File: config.mk
export PLATFORM = asap7
export DESIGN_NAME = idmem_loader
export DESIGN_NICKNAME = d
export VERILOG_FILES = /design/src/rtl/idmem_loader.sv
export SDC_FILE = /design/constraint.sdc
export NUM_CORES = 1
export LEC_CHECK = 0
export BUFFER_PORTS_ARGS = -buffer_cell BUFx2_ASAP7_75t_R
export CAP_MARGIN = 20
export CORE_UTILIZATION = 53
export CORNER = WC
export DETAILED_ROUTE_END_ITERATION = 10
export MAX_ROUTING_LAYER = M5
export PLACE_DENSITY = 0.85
export SLEW_MARGIN = 20
export SYNTH_ARGS = -nofsm -noshare
export SYNTH_HDL_FRONTEND = slang
export SYNTH_SLANG_ARGS = --single-unit
File: constraint.sdc
# times in ps, capacitances in fF
create_clock -name CLK -period 2030 [get_ports CLK]
set_input_delay 101.5 -clock CLK [delete_from_list [all_inputs] [get_ports CLK]]
set_output_delay 101.5 -clock CLK [all_outputs]
set_load 2 [all_outputs]
File: src/rtl/idmem_loader.sv
// rtl/idmem_loader.sv - streams a word image into IDMem, reads it back and compares additive checksums
module idmem_loader #(
    parameter int AW = 32,
    parameter int DW = 32,
    parameter int CW = 16
) (
    input  logic          CLK,
    input  logic          RSTn,
    input  logic          start,
    input  logic [AW-1:0] base_addr,
    input  logic [CW-1:0] count,
    input  logic          in_valid,
    input  logic [DW-1:0] in_data,
    output logic          in_ready,
    output logic          mem_we,
    output logic [AW-1:0] mem_addr,
    output logic [DW-1:0] mem_wd,
    input  logic [DW-1:0] mem_dout,
    output logic          busy,
    output logic          done,
    output logic          pass,
    output logic [DW-1:0] checksum
);

    typedef enum logic [1:0] {
        S_IDLE,
        S_LOAD,
        S_VERIFY,
        S_CHECK
    } state_t;

    state_t        state_q, state_d;
    logic [AW-1:0] ptr_q, ptr_d;
    logic [AW-1:0] base_q, base_d;
    logic [CW-1:0] rem_q, rem_d;
    logic [CW-1:0] cnt_q, cnt_d;
    logic [DW-1:0] load_sum_q, load_sum_d;
    logic [DW-1:0] vfy_sum_q, vfy_sum_d;
    logic          pass_q, pass_d;
    logic [DW-1:0] checksum_q, checksum_d;

    always_ff @(posedge CLK or negedge RSTn) begin
        if (!RSTn) begin
            state_q    <= S_IDLE;
            ptr_q      <= '0;
            base_q     <= '0;
            rem_q      <= '0;
            cnt_q      <= '0;
            load_sum_q <= '0;
            vfy_sum_q  <= '0;
            pass_q     <= 1'b0;
            checksum_q <= '0;
        end else begin
            state_q    <= state_d;
            ptr_q      <= ptr_d;
            base_q     <= base_d;
            rem_q      <= rem_d;
            cnt_q      <= cnt_d;
            load_sum_q <= load_sum_d;
            vfy_sum_q  <= vfy_sum_d;
            pass_q     <= pass_d;
            checksum_q <= checksum_d;
        end
    end

    always_comb begin
        state_d    = state_q;
        ptr_d      = ptr_q;
        base_d     = base_q;
        rem_d      = rem_q;
        cnt_d      = cnt_q;
        load_sum_d = load_sum_q;
        vfy_sum_d  = vfy_sum_q;
        pass_d     = pass_q;
        checksum_d = checksum_q;
        in_ready   = 1'b0;
        mem_we     = 1'b0;
        mem_addr   = ptr_q;
        mem_wd     = '0;
        busy       = 1'b0;
        done       = 1'b0;

        case (state_q)
            S_IDLE: begin
                if (start) begin
                    load_sum_d = '0;
                    vfy_sum_d  = '0;
                    if (count != '0) begin
                        ptr_d   = base_addr;
                        base_d  = base_addr;
                        rem_d   = count;
                        cnt_d   = count;
                        state_d = S_LOAD;
                    end else begin
                        state_d = S_CHECK;
                    end
                end
            end
            S_LOAD: begin
                in_ready = 1'b1;
                busy     = 1'b1;
                mem_wd   = in_data;
                mem_we   = in_valid;
                if (in_valid) begin
                    load_sum_d = load_sum_q + in_data;
                    // Rewind to the region start so VERIFY walks the same words.
                    if (rem_q == CW'(1)) begin
                        ptr_d   = base_q;
                        rem_d   = cnt_q;
                        state_d = S_VERIFY;
                    end else begin
                        ptr_d = ptr_q + AW'(1);
                        rem_d = rem_q - CW'(1);
                    end
                end
            end
            S_VERIFY: begin
                busy      = 1'b1;
                vfy_sum_d = vfy_sum_q + mem_dout;
                ptr_d     = ptr_q + AW'(1);
                rem_d     = rem_q - CW'(1);
                if (rem_q == CW'(1)) begin
                    state_d = S_CHECK;
                end
            end
            S_CHECK: begin
                done       = 1'b1;
                pass_d     = (load_sum_q == vfy_sum_q);
                checksum_d = load_sum_q;
                state_d    = S_IDLE;
            end
            default: state_d = S_IDLE;
        endcase
    end

    assign pass     = pass_q;
    assign checksum = checksum_q;

endmodule
File: asap7_excerpts/config.mk
# Some lines of asap7/config.mk
# The design's config.mk overrides what is set with ?=.
export DONT_USE_CELLS          = *x1p*_ASAP7* *xp*_ASAP7*
export DONT_USE_CELLS          += SDF* ICG*
export IO_PLACER_H             ?= M4
export IO_PLACER_V             ?= M5
export MIN_ROUTING_LAYER       ?= M2
export MIN_CLK_ROUTING_LAYER   ?= M4
export MAX_ROUTING_LAYER       ?= M7
File: asap7_excerpts/tech.lef
# Some lines of asap7/lef/asap7_tech_1x_201209.lef
LAYER M2
  TYPE ROUTING ;
  DIRECTION HORIZONTAL ;
  WIDTH 0.018 ;
  PITCH 0.045 0.036 ;
END M2
LAYER M3
  TYPE ROUTING ;
  DIRECTION VERTICAL ;
  PITCH 0.036 ;
  WIDTH 0.018 ;
END M3
LAYER M4
  TYPE ROUTING ;
  DIRECTION HORIZONTAL ;
  PITCH 0.048 ;
  WIDTH 0.024 ;
END M4
LAYER M5
  TYPE ROUTING ;
  DIRECTION VERTICAL ;
  PITCH 0.048 ;
  WIDTH 0.024 ;
END M5
LAYER M6
  TYPE ROUTING ;
  DIRECTION HORIZONTAL ;
  PITCH 0.064 ;
  WIDTH 0.032 ;
END M6
LAYER M7
  TYPE ROUTING ;
  DIRECTION VERTICAL ;
  PITCH 0.064 ;
  WIDTH 0.032 ;
  TYPE ROUTING ;
  DIRECTION VERTICAL ;
END M7
# Some lines of asap7/lef/asap7sc7p5t_28_R_1x_220121a.lef
SITE asap7sc7p5t
  CLASS CORE ;
  SIZE 0.054 BY 0.270 ;
END asap7sc7p5t
File: asap7_excerpts/setRC.tcl
# Some lines of asap7/setRC.tcl
# Resistance in kohm and capacitance in fF, per um of wire. Final timing uses extracted values instead.
set_layer_rc -layer M2 -resistance 4.62311E-02 -capacitance 1.84542E-01
set_layer_rc -layer M3 -resistance 3.63251E-02 -capacitance 1.53955E-01
set_layer_rc -layer M4 -resistance 2.03083E-02 -capacitance 1.89434E-01
set_layer_rc -layer M5 -resistance 1.93005E-02 -capacitance 1.71593E-01
set_layer_rc -layer M6 -resistance 1.18619E-02 -capacitance 1.76146E-01
set_layer_rc -layer M7 -resistance 1.25311E-02 -capacitance 1.47030E-01
set_wire_rc -signal -resistance 3.23151E-02 -capacitance 1.73323E-01
set_wire_rc -clock -resistance 5.13971E-02 -capacitance 1.44549E-01
File: asap7_excerpts/cells.lib
/* Parts of the Liberty data used for synthesis and timing (excerpt, values as in the source). It
   holds, for a selection of cell families, the type with the most total area after synthesis of the
   first run. Some cells of the worst setup path after synthesis of the first run are included. Some
   of that path's arcs have their delay table, in full. Where several tables fit an arc's edges, the
   slowest sets its delay; tables that set no delay on this path are left out. All files have the
   units and conditions of the first. Everything else is left out. */
/* asap7/lib/NLDM/asap7sc7p5t_AO_RVT_SS_nldm_211120.lib.gz */
library (asap7sc7p5t_AO_RVT_SS_nldm_211120) {
  delay_model : table_lookup;
  capacitive_load_unit (1,ff);
  leakage_power_unit : "1pW";
  time_unit : "1ps";
  voltage_unit : "1V";
  nom_temperature : 100;
  nom_voltage : 0.63;
  operating_conditions (PVT_0P63V_100C) {
    process : 1;
    temperature : 100;
    voltage : 0.63;
  }
  cell (AO21x1_ASAP7_75t_R) {
    area : 0.08748;
    leakage_power () {
      value : 1595.57;
    }
    pin (Y) {
      direction : output;
      function : "(A1 * A2) + (B)";
    }
    pin (A1) {
      direction : input;
      capacitance : 0.514506;
      rise_capacitance : 0.514506;
      fall_capacitance : 0.50706;
    }
    pin (A2) {
      direction : input;
      capacitance : 0.528252;
      rise_capacitance : 0.528014;
      fall_capacitance : 0.528252;
    }
    pin (B) {
      direction : input;
      capacitance : 0.529141;
      rise_capacitance : 0.525341;
      fall_capacitance : 0.529141;
    }
  }
}
/* asap7/lib/NLDM/asap7sc7p5t_OA_RVT_SS_nldm_211120.lib.gz */
library (asap7sc7p5t_OA_RVT_SS_nldm_211120) {
  lu_table_template (delay_template_7x7_x1) {
    variable_1 : input_net_transition;
    variable_2 : total_output_net_capacitance;
  }
  cell (OA211x2_ASAP7_75t_R) {
    area : 0.11664;
    pin (Y) {
      direction : output;
      function : "(A1 * B * C) + (A2 * B * C)";
      timing () {
        related_pin : "C";
        timing_sense : positive_unate;
        timing_type : combinational;
        when : "(A1 * A2 * B)";
        cell_fall (delay_template_7x7_x1) {
          index_1 ("5, 10, 20, 40, 80, 160, 320");
          index_2 ("1.44, 2.88, 5.76, 11.52, 23.04, 46.08, 92.16");
          values ( \
            "55.3076, 61.622, 71.4805, 87.7391, 116.997, 173.55, 285.534", \
            "56.8892, 63.1709, 73.0247, 89.2667, 118.586, 175.052, 287.016", \
            "60.2558, 66.5479, 76.3532, 92.6877, 122.004, 178.452, 290.452", \
            "67.6786, 73.9354, 83.786, 100.105, 129.462, 185.945, 297.911", \
            "82.7357, 88.9136, 98.7675, 115.105, 144.441, 200.895, 312.886", \
            "109.168, 115.834, 126.065, 142.508, 171.878, 228.248, 340.224", \
            "146.833, 154.321, 165.662, 183.218, 213.314, 269.73, 381.673" \
          );
        }
      }
    }
    pin (A1) {
      direction : input;
      capacitance : 0.452518;
      rise_capacitance : 0.450054;
      fall_capacitance : 0.452518;
    }
    pin (A2) {
      direction : input;
      capacitance : 0.481403;
      rise_capacitance : 0.481403;
      fall_capacitance : 0.480953;
    }
    pin (B) {
      direction : input;
      capacitance : 0.364942;
      rise_capacitance : 0.364942;
      fall_capacitance : 0.359935;
    }
    pin (C) {
      direction : input;
      capacitance : 0.375156;
      rise_capacitance : 0.375156;
      fall_capacitance : 0.368269;
    }
  }
}
/* asap7/lib/NLDM/asap7sc7p5t_SEQ_RVT_SS_nldm_220123.lib */
library (asap7sc7p5t_SEQ_RVT_SS_nldm_220123) {
  cell (DFFASRHQNx1_ASAP7_75t_R) {
    area : 0.37908;
    leakage_power () {
      value : 4004.39;
    }
    pin (QN) {
      direction : output;
      function : "IQN";
    }
    pin (CLK) {
      direction : input;
      capacitance : 0.433982;
      rise_capacitance : 0.433982;
      fall_capacitance : 0.433396;
    }
    pin (D) {
      direction : input;
      capacitance : 0.527811;
      rise_capacitance : 0.527811;
      fall_capacitance : 0.521693;
    }
    pin (RESETN) {
      direction : input;
      capacitance : 0.704025;
      rise_capacitance : 0.704025;
      fall_capacitance : 0.701066;
    }
    pin (SETN) {
      direction : input;
      capacitance : 1.02641;
      rise_capacitance : 1.02641;
      fall_capacitance : 1.0259;
    }
    ff (IQN,IQNN) {
      clear : "!SETN";
      clocked_on : "CLK";
      next_state : "!D";
      preset : "!RESETN";
    }
  }
}
/* asap7/lib/NLDM/asap7sc7p5t_SIMPLE_RVT_SS_nldm_211120.lib.gz */
library (asap7sc7p5t_SIMPLE_RVT_SS_nldm_211120) {
  lu_table_template (delay_template_7x7_x1) {
    variable_1 : input_net_transition;
    variable_2 : total_output_net_capacitance;
  }
  cell (NAND2x1_ASAP7_75t_R) {
    area : 0.08748;
    leakage_power () {
      value : 1019.9;
    }
    pin (Y) {
      direction : output;
      function : "(!A) + (!B)";
    }
    pin (A) {
      direction : input;
      capacitance : 0.924899;
      rise_capacitance : 0.924899;
      fall_capacitance : 0.89242;
    }
    pin (B) {
      direction : input;
      capacitance : 0.924444;
      rise_capacitance : 0.924352;
      fall_capacitance : 0.924444;
    }
  }
  cell (OR3x1_ASAP7_75t_R) {
    area : 0.08748;
    pin (Y) {
      direction : output;
      function : "(A) + (B) + (C)";
      timing () {
        related_pin : "A";
        timing_sense : positive_unate;
        timing_type : combinational;
        cell_fall (delay_template_7x7_x1) {
          index_1 ("5, 10, 20, 40, 80, 160, 320");
          index_2 ("0.72, 1.44, 2.88, 5.76, 11.52, 23.04, 46.08");
          values ( \
            "40.2782, 45.7847, 54.8203, 70.3233, 98.9317, 154.837, 266.233", \
            "41.0128, 46.5391, 55.5728, 71.062, 99.6926, 155.596, 266.997", \
            "43.2267, 48.7517, 57.772, 73.2835, 101.901, 157.831, 269.216", \
            "48.7704, 54.2611, 63.2867, 78.7947, 107.433, 163.352, 274.741", \
            "58.1873, 64.1409, 73.3708, 89.0467, 117.685, 173.83, 285.179", \
            "71.2779, 77.2032, 86.6937, 102.781, 132.016, 187.896, 299.295", \
            "89.822, 96.1613, 106.068, 122.492, 151.865, 208.502, 320.693" \
          );
        }
      }
    }
    pin (A) {
      direction : input;
      capacitance : 0.549179;
      rise_capacitance : 0.549179;
      fall_capacitance : 0.548439;
    }
    pin (B) {
      direction : input;
      capacitance : 0.510903;
      rise_capacitance : 0.504309;
      fall_capacitance : 0.510903;
    }
    pin (C) {
      direction : input;
      capacitance : 0.511424;
      rise_capacitance : 0.50249;
      fall_capacitance : 0.511424;
    }
  }
  cell (XNOR2x2_ASAP7_75t_R) {
    area : 0.16038;
    leakage_power () {
      value : 3279.96;
    }
    pin (Y) {
      direction : output;
      function : "(A * B) + (!A * !B)";
    }
    pin (A) {
      direction : input;
      capacitance : 0.902191;
      rise_capacitance : 0.901377;
      fall_capacitance : 0.902191;
    }
    pin (B) {
      direction : input;
      capacitance : 0.858791;
      rise_capacitance : 0.858791;
      fall_capacitance : 0.773648;
    }
  }
}
* Word-level counts from Yosys, hierarchy flattened *
Index checks and enable logic that the tools add are counted.

storage, ports and cells
  output and inout port bits = 101
  flip-flop bits (word level) = 195
  input port bits = 116
  logic and storage cells = 59

cells by class
  equal/unequal tests = 10
  reduce and logical (&&, ||, !) cells = 11
  multiplexer cells = 25
  add/subtract/negate cells = 4

operators with widths
  kind                     number
  $mux W32                 7
  $pmux W32 S2             2
  $pmux W32 S3             1
  $add A32 B32 Y32         2
  $mux W16                 4
  $pmux W16 S3             1
  $add A32 B1 Y32 const B  1
  $eq A32 B32 Y1           1
  $eq A16 B1 Y1 const B    1
  $reduce_bool A16 Y1      1
  $sub A16 B1 Y16 const B  1
  $mux W2                  5
  $ne A2 B2 Y1 const B     5
  $pmux W2 S4              1
  $reduce_and A4 Y1        2
  $reduce_and A3 Y1        2
  $eq A2 B2 Y1 const B     2
  $mux W1                  4
  $reduce_bool A2 Y1       2
  $reduce_bool A3 Y1       1
  $eq A2 B1 Y1 const B     1
  $logic_not A2 Y1         1
  $reduce_and A2 Y1        1
  $reduce_or A2 Y1         1

* Longest topological paths before layout *
Gate-level depths: netlist of the first run.

  word-level depth = 4
  depth in mapped cells = 11
  mapped depth without buffers = 11

* Worst setup path after synthesis of the first run *
Ideal clock, no wire load.

  path type = reg-to-reg
  from = register ptr_q[0], in the netlist mem_addr[0]
  to = register ptr_q[31], in the netlist mem_addr[31]
  arrival = 741.9 ps
  required time = 1,990.9 ps
  path buffers = 2
  cell stages (with the launch flop) = 12
  setup slack = 1,249.0 ps
  library setup time = 39.1 ps
  clock period less this slack = 781.0 ps
  cells stage by stage = DFFASRHQNx1 > BUFx3 > OR4x1 > OR5x1 > OR5x1 > BUFx3 > OR3x1 > OR4x1 > OR3x1 > OR4x1 > OA211x2 > OAI21x1

between the ends
  longest elaborated chain between the ends = 4

ends and longest elaborated chain
  element                 RTL line  text
  from (decl)             33        logic [AW-1:0] ptr_q, ptr_d;
  from (signal assigned)  55        ptr_q <= ptr_d;
  $add A32 B1 Y32 *       112, 120
  $mux W32                107       if (rem_q == CW'(1)) begin
  $mux W32                104       if (in_valid) begin
  $pmux W32 S3 *          83        case (state_q)

Mark *: on every way between the ends. The rest lies on a longest branch, timed or not. The select of a mux whose other input is x is not followed.
A chain may end at the register's enable or synchronous reset.

* Final worst setup path of the first run *
  from = register state_q[0]
  to = register rem_q[1]

between the ends
  longest elaborated chain between the ends = 3
  elaborated cells between the ends (all ways) = 9
  classes of those cells = eq/ne: 5; mux: 1; reduce/logical: 3

ends and longest elaborated chain
  element                                                              RTL line  text
  from (decl)                                                          32        state_t state_q, state_d;
  from (signal assigned)                                               54        state_q <= state_d;
  $eq A2 B1 Y1 (tied with other cells)                                 83
  $ne A2 B2 Y1 (no line) / $reduce_bool A3 Y1 (equally long branches)  -
  $reduce_and A4 Y1 (no line)                                          -
  to (signal assigned)                                                 57        rem_q <= rem_d;
  to (decl)                                                            35        logic [CW-1:0] rem_q, rem_d;

Parallel ways exist; a longest one is shown, timed or not.

* Cells and area after synthesis of the first run, for the excerpt's cell types *
instances and area
  cell                           number  area of all instances (µm²)
  DFFASRHQNx1                    195     73.921
  AO21x1                         184     16.096
  XNOR2x2                        78      12.510
  NAND2x1                        131     11.460
  OA211x2                        77      8.981
  OR3x1                          55      4.811
  types not in the excerpt (33)  1,070   102.629
  total                          1,790   230.408

* Slew, load and delay along the worst setup path after synthesis of the first run *
Ideal clock, no wire load.

launch
  path type = reg-to-reg
  launch clock arrival = 0.0 ps

arcs
  cell         timing arc  edges         slew at the input (ps)  output load (fF)  arc delay (ps)
  DFFASRHQNx1  CLK -> QN   rise -> fall  0.0                     0.59              76.8
  BUFx3        A -> Y      fall -> fall  33.2                    4.70              41.6
  OR4x1        A -> Y      fall -> fall  23.3                    3.84              75.2
  OR5x1        D -> Y      fall -> fall  53.6                    2.97              96.7
  OR5x1        E -> Y      fall -> fall  50.2                    0.59              76.8
  BUFx3        A -> Y      fall -> fall  25.1                    5.93              41.2
  OR3x1        C -> Y      fall -> fall  27.0                    3.06              63.1
  OR4x1        D -> Y      fall -> fall  42.1                    1.98              73.3
  OR3x1        A -> Y      fall -> fall  36.3                    2.83              62.0
  OR4x1        D -> Y      fall -> fall  39.7                    0.37              59.7
  OA211x2      C -> Y      fall -> fall  19.3                    0.87              57.6
  OAI21x1      A2 -> Y     fall -> rise  21.6                    0.53              18.0

end of the path
  arrival = 741.9 ps
  required time = 1,990.9 ps
  setup slack = 1,249.0 ps

==> results.ini, run 1 <==
[synth]
synthesis.area_um2 = 230.4
synth_cell_type_count = 39
ys.flop_type = DFFASRHQNx1
ys_top_cells_by_area = DFFASRHQNx1 (32%), AO21x1 (7.0%), XNOR2x2 (5.4%), NAND2x1 (5.0%), AND2x2 (4.6%)
yosysTopAreaCellShare_pct = 32.08
async_flop_share_pct = 100.0
synth.most_common_cell = DFFASRHQNx1
yosysWarnings = 1
synth-seq-area-share_pct = 32.08
synth_common_cells = DFFASRHQNx1 (195), AO21x1 (184), INVx1 (180), NAND2x1 (131), AND2x2 (120)
synth.largest_area_cell = DFFASRHQNx1
syn_area_per_cell_um2 = 0.1287
ys_ff_latch = 195
syn_inst = 1790

[layout]
area_growth_pct = 15.31
multi_input_area_um2 = 141.2
drive_gt1_share_pct = 36.78
fillers = 2030
seq_area_um2 = 73.92
final_nets = 2310
diodes = 0

[clocking]
cts-root-buf = BUFx4
cts_buffers = 17
clk_latency_ps = 139
clk_pin_slew_ps = 30
cts_tree = built
cts_setup_buffers = 0
cts_htree_levels = 4
cts_resized = 0
clockBufferDepth = 2
clock-sinks = 195

[sta]
setup-violations-final = 0
post-route-period-util_pct = 47.87
max_slew.worst_pin.slew_ps = 248.4
slew_headroom_pct = 22.36
finalCriticalPeriod_ps = 971.7
hold_viol = 0
maxSlewViolCount = 0
tns_ps = 0
finalClockSkew_ps = 10.29
fmax_mhz = 1029
rsz0062_at_grt = false

[power]
p_clk_share_pct = 10.0
intPower_uw = 404.4
swShare_pct = 43.43
total_power_uw = 719.4
power.density_mw_per_mm2 = 2708
power_frac_comb_pct = 61.5
ir_drop_v = 0.001241
switchingPower_uw = 312.4
power_frac_seq_pct = 28.6
power_leakage_nw = 2603

[routing]
routedWlPerCell_um = 2.422
m4_length_um = 811
drtPass1Iterations = 4
wl_m2_um = 1915
routed_wl_um = 5708
postRouteAntennaNets = 0
vias_per_cell = 7.949
dr_wl_m3_um = 2785
drtIter0Drc = 567
drc = 0
vias = 18740

[outcome]
status = complete, no violations

[die]
io_pins = 217
rows = 76
dieHeight_um = 22.85
start_util_pct = 54.01
die_x_um = 22.85
die-area_um2 = 522.1
coreArea_um2 = 426.6

[worst_setup_path]
worst_path_largest_cell_delay_ps = 165
crit_path_start = state_q[0]
critical_path_depth = 10
worstSetupPathType = flop to flop
arrival_ps = 1071
end_kind = flop
rrSetupSlack_ps = 1058
required_ps = 2129
critPathTopFamily = buffers and inverters
cp_slowest_cell = DFFASRHQNx1
start_kind = flop
reg2reg_depth = 10
reg2reg_from = state_q[0]
crit_path_max_fanout = 51
cp_cell_sequence = INVx2 > AND2x2 > NOR2x1 > BUFx5 > AOI21x1 > BUFx2 > AND3x1 > INVx1 > OA211x2 > OAI22x1
r2r-end = rem_q[1]
crit_buf_inv = 4
endpoint = rem_q[1]

[placed_design]
routabilityCongestion = 0.7073
io_buffers = 216
dp_hpwl_um = 4274

[grt]
grt_use_total_pct = 16.86
overflow = 0
grt_first_pass_wirelength_um = 8798
grt_max_degree = 78
grt_pass1_vias = 16770

[run]
cap_violations = 0

[min_path]
hold_class = input pin to async pin

-- power groups by stage --
stage | sequential [mW] | clock (mW) | combinational [mW]
floorplan | 0.187 | 0 | 0.379
finish | 0.206 | 0.0716 | 0.442
detailed placement | 0.207 | 0 | 0.431
global placement | 0.205 | 0 | 0.423
CTS | 0.205 | 0.0720 | 0.434
global route | 0.208 | 0.0753 | 0.460
-- what timing repair did --
item | in CTS | in global routing
hold buffers | 50 | 0
setup endpoints to repair | 0 | 0
endpoints found under the hold margin | 99 | 0
-- worst min-delay path: cells and delay by family --
| family | cells | cell delay, ps |
|---|---|---|
| buffers and inverters | 3 | 81 |
-- cell type report --
type                       instances  share of cell area (%)
tap                              152                   1.668
multi-input combinational       1313                   53.14
sequential                       195                   27.82
inverter                         180                   2.974
clock inverter                    13                   1.119
clock buffer                      19                   1.361
tie                              195                   3.210
timing repair buffer             290                   8.703
-- worst min-delay path by stage --
stage	end	start	slack, ps
finish	load_sum_q[31]	RSTn	16
global route	load_sum_q[4]	in_valid	4
CTS	vfy_sum_q[0]	mem_dout[0]	7
detailed placement	rem_q[13]	rem_q[13]	85
global placement	rem_q[13]	rem_q[13]	84
floorplan	base_q[0]	RSTn	73
-- layer usage --
layer	part of all wire (%)	track usage (%)
M7	0	-
M4	14	3.742
M2	34	30.04
M5	3.4	3.919
M3	49	25.74
M6	0	-
-- cells by family after synthesis --
group | count (synthesis) | share of synthesized area, %
buffers and inverters | 281 | 6.632
AO/OA/AOI/OAI | 559 | 27.10
XOR/XNOR | 123 | 8.562
other | 1 | 0.01898
flip-flops | 195 | 32.08
AND/OR/NAND/NOR | 598 | 23.66
adder cells (fa/ha/maj) | 33 | 1.943
-- state kept, by name (all words and copies together) (netlist names) --
name / cells
mem_addr: 32
vfy_sum_q: 32
checksum: 32
state_q: 2
base_q: 32
pass: 1
rem_q: 16
cnt_q: 16
load_sum_q: 32
-- per-stage QoR --
step | utilization, % | instances | hold slack [ps] | setup slack, ps | cell area (um2)
floorplan | - | 1984 | 73.25 | 1249 | 238.9
global placement | 59.28 | 2263 | 83.78 | 1027 | 252.9
detailed placement | 59.43 | 2267 | 85.43 | 1018 | 253.5
CTS | 61.83 | 2349 | 6.841 | 1011 | 263.8
global route | 62.28 | 2357 | 3.887 | 1021 | 265.7
finish | 62.28 | 2357 | 15.89 | 1058 | 265.7
-- cell usage in the layout (no fill, tap or decap), types with 3 or more instances in the layout --
cell type,netlist,layout
OAI22x1,29,29
INVx1,180,178
AND5x1,5,5
CKINVDCx5p33,0,4
OAI21x1,51,51
OR2x2,33,33
OA21x2,91,91
NOR2x1,80,80
BUFx2,98,271
AO21x1,184,183
TIEHIx1,1,195
NAND3x1,6,6
AO32x1,11,10
OR3x1,55,55
AO22x1,17,17
AOI22x1,16,16
NOR3x1,7,7
AND4x1,22,22
BUFx3,3,3
AND3x1,94,94
AO221x1,16,16
OR4x1,36,36
XOR2x2,45,45
MAJx2,31,31
AND2x2,120,120
BUFx5,0,4
NAND2x1,131,131
AOI211x1,13,13
OR5x1,9,9
OA222x2,3,3
AOI21x1,40,40
BUFx6f,0,4
INVx4,0,3
BUFx10,0,20
AOI221x1,4,4
OA31x2,3,3
OA211x2,77,77
DFFASRHQNx1,195,195
XNOR2x2,78,78
Note: power is estimated with default switching activity, not from simulation.
==> inputs of run 2 (changes only) <==
==> constraint.sdc (replaced) <==
# times in ps, capacitances in fF
create_clock -name CLK -period 1012 [get_ports CLK]
set_input_delay 50.6 -clock CLK [delete_from_list [all_inputs] [get_ports CLK]]
set_output_delay 50.6 -clock CLK [all_outputs]
set_load 2 [all_outputs]
==> results.ini, run 2 (synthesis gave the netlist of run 1 again) <==
[outcome]
status = complete, no violations

[clocking]
cts_buffers = 17  ; unchanged
clockBufferDepth = 2  ; unchanged
clk_latency_ps = 140  ; about the same
cts-root-buf = BUFx4
cts_setup_buffers = 0  ; unchanged
cts_tree = built
cts_htree_levels = 4  ; unchanged
clock-sinks = 195  ; unchanged
clk_pin_slew_ps = 30  ; about the same

[layout]
diodes = 0  ; unchanged
final_cell_mix = BUFx2 (431), DFFASRHQNx1 (195), TIEHIx1 (195)
fin_util_pct = 64.79  ; +2.5 points
final_common_cell = BUFx2
drive_gt1_share_pct = 40.98  ; +4.2 points
final_nets = 2467  ; +6.8%
area_growth_pct = 19.96

[grt]
grt_first_pass_wirelength_um = 9141  ; +3.9%
overflow = 0  ; unchanged
grt_use_total_pct = 17.51  ; +0.64 points
grt_max_degree = 69  ; -12%
grt_pass1_vias = 17560  ; +4.7%

[worst_setup_path]
required_ps = 1117  ; -1012 ps
crit_path_max_fanout = 32  ; -37%
worst_path_largest_cell_delay_ps = 167  ; +2 ps
start_kind = flop
end_kind = flop
worstSetupPathType = flop to flop
arrival_ps = 973  ; -97 ps
cp_slowest_cell = DFFASRHQNx1
cp_cell_sequence = INVx2 > AND2x2 > NAND2x1 > INVx2 > OA22x2 > BUFx10 > BUFx10 > OA21x2 > AO21x1 > OA211x2 > AOI21x1

[power]
power_leakage_nw = 2747  ; +5.6%
swShare_pct = 43.36  ; -0.065 points
power_frac_seq_pct = 28.0  ; -0.6 points
intPower_uw = 832.0  ; +110%
power_frac_comb_pct = 62.0  ; +0.5 points
ir_drop_v = 0.002525  ; +100%
power.density_mw_per_mm2 = 5332  ; +97%
switchingPower_uw = 639.1  ; +100%
p_clk_share_pct = 10.1  ; about the same

[die]
die-area_um2 = 522.1  ; unchanged
rows = 76  ; unchanged
die_x_um = 22.85  ; unchanged
coreArea_um2 = 426.6  ; unchanged
start_util_pct = 54.01  ; unchanged
dieHeight_um = 22.85  ; unchanged
io_pins = 217  ; unchanged

[sta]
slew_headroom_pct = 23.50  ; +1.1 points
finalClockSkew_ps = 10.48  ; +0.1860 ps
tns_ps = 0  ; unchanged
setup-violations-final = 0  ; unchanged
max_slew.worst_pin.slew_ps = 244.8  ; -3.645 ps
maxSlewViolCount = 0  ; unchanged
hold_viol = 0  ; unchanged
post-route-period-util_pct = 85.86  ; +38 points
fmax_mhz = 1151  ; +12%
finalCriticalPeriod_ps = 868.9  ; -102.8 ps
rsz0062_at_grt = false

[min_path]
hold_class = input pin to async pin

[placed_design]
dp_hpwl_um = 4286  ; +0.28%
io_buffers = 216  ; unchanged
routabilityCongestion = 0.6711  ; -5.1%

[routing]
routed_wl_um = 5916  ; +3.6%
vias = 19550  ; +4.4%
dr_wl_m3_um = 2961  ; +6.3%
vias_per_cell = 7.778  ; -2.1%
drc = 0  ; unchanged
drtPass1Iterations = 5  ; +1
m4_length_um = 833  ; +2.7%
routedWlPerCell_um = 2.353  ; -2.8%
postRouteAntennaNets = 0  ; unchanged
wl_m2_um = 1923  ; +0.42%
drtIter0Drc = 536  ; -5.5%

[run]
cap_violations = 0  ; unchanged

run 2: changes by cell type in the layout (fill, tap and decap cells not counted), moves of 2 or more:
cell          previous run  this run
BUFx16f                  2         0
BUFx2                  271       431
BUFx4f                   0         2
CKINVDCx10               1         3
CKINVDCx5p33             4         1
INVx4                    3         0
run 2: layout make-up:
| class | count | area, um2 |
|---|---|---|
| Sequential cell | 195 | 73.92 |
| Tie cell | 195 | 8.529 |
| Fill cell | 1961 | 150.2 |
| Inverter | 180 | 7.902 |
| Tap cell | 152 | 4.432 |
| Clock buffer | 19 | 3.645 |
| Multi-Input combinational cell | 1313 | 141.2 |
| Clock inverter | 13 | 2.960 |
| Timing Repair Buffer | 447 | 33.83 |
run 2: critical path, delay by kind of cell, from the launching register on:
| kind | cells | cell delay, ps |
|---|---|---|
| compound gates | 5 | 235 |
| buf+inv | 4 | 260 |
| flops | 1 | 167 |
| simple gates | 2 | 165 |
run 2: worst paths after layout:
path,start,to,slack (ps),depth (start not counted)
worst max-delay path,state_q[0],mem_addr[10],143,11
worst min-delay path,RSTn,checksum[6],8,4
worst max register to register,state_q[0],mem_addr[10],143,11
worst min register to register,rem_q[13],rem_q[13],84,1
max in group asynchronous,RSTn,base_q[4],913,4
min in group CLK,in_data[2],load_sum_q[2],9,5
run 2: layer usage:
layer / GRT usage [%] / vias to the layer above / share of wire [%]
M7: - / - / 0
M6: - / 0 / 0
M5: 3.782 / 0 / 3.3
M4: 3.786 / 171 / 14
M3: 27.54 / 1719 / 50
M2: 30.54 / 10500 / 33
M1: - / 7160 / -
run 2: per-stage QoR:
| stage | power (mW) | hold slack, ps | worst slack, ps | cells | area, um2 |
|---|---|---|---|---|---|
| final | 1.474 | 7.611 | 143.1 | 2514 | 276.4 |
| after floorplan | 1.132 | 22.35 | 231.0 | 1984 | 238.9 |
| after detailed placement | 1.274 | 80.05 | 154.9 | 2267 | 253.4 |
| after CTS | 1.454 | 0.03790 | 144.8 | 2490 | 274.0 |
| after global placement | 1.257 | 79.48 | 168.4 | 2265 | 253.1 |
| after global routing | 1.523 | 0.09152 | 114.6 | 2514 | 276.4 |
run 2: timing repair:
| item | CTS | global route |
|---|---|---|
| endpoints found under the setup margin | 0 | 0 |
| endpoints found under the hold margin | 201 | 18 |
| hold buffers | 191 | 18 |
run 2: power groups by stage:
stage / registers [mW] / clock network, mW / logic (mW)
after global placement: 0.411 / 0 / 0.846
final: 0.412 / 0.148 / 0.913
after floorplan: 0.374 / 0 / 0.758
after detailed placement: 0.414 / 0 / 0.860
after CTS: 0.410 / 0.149 / 0.895
after global routing: 0.418 / 0.156 / 0.949
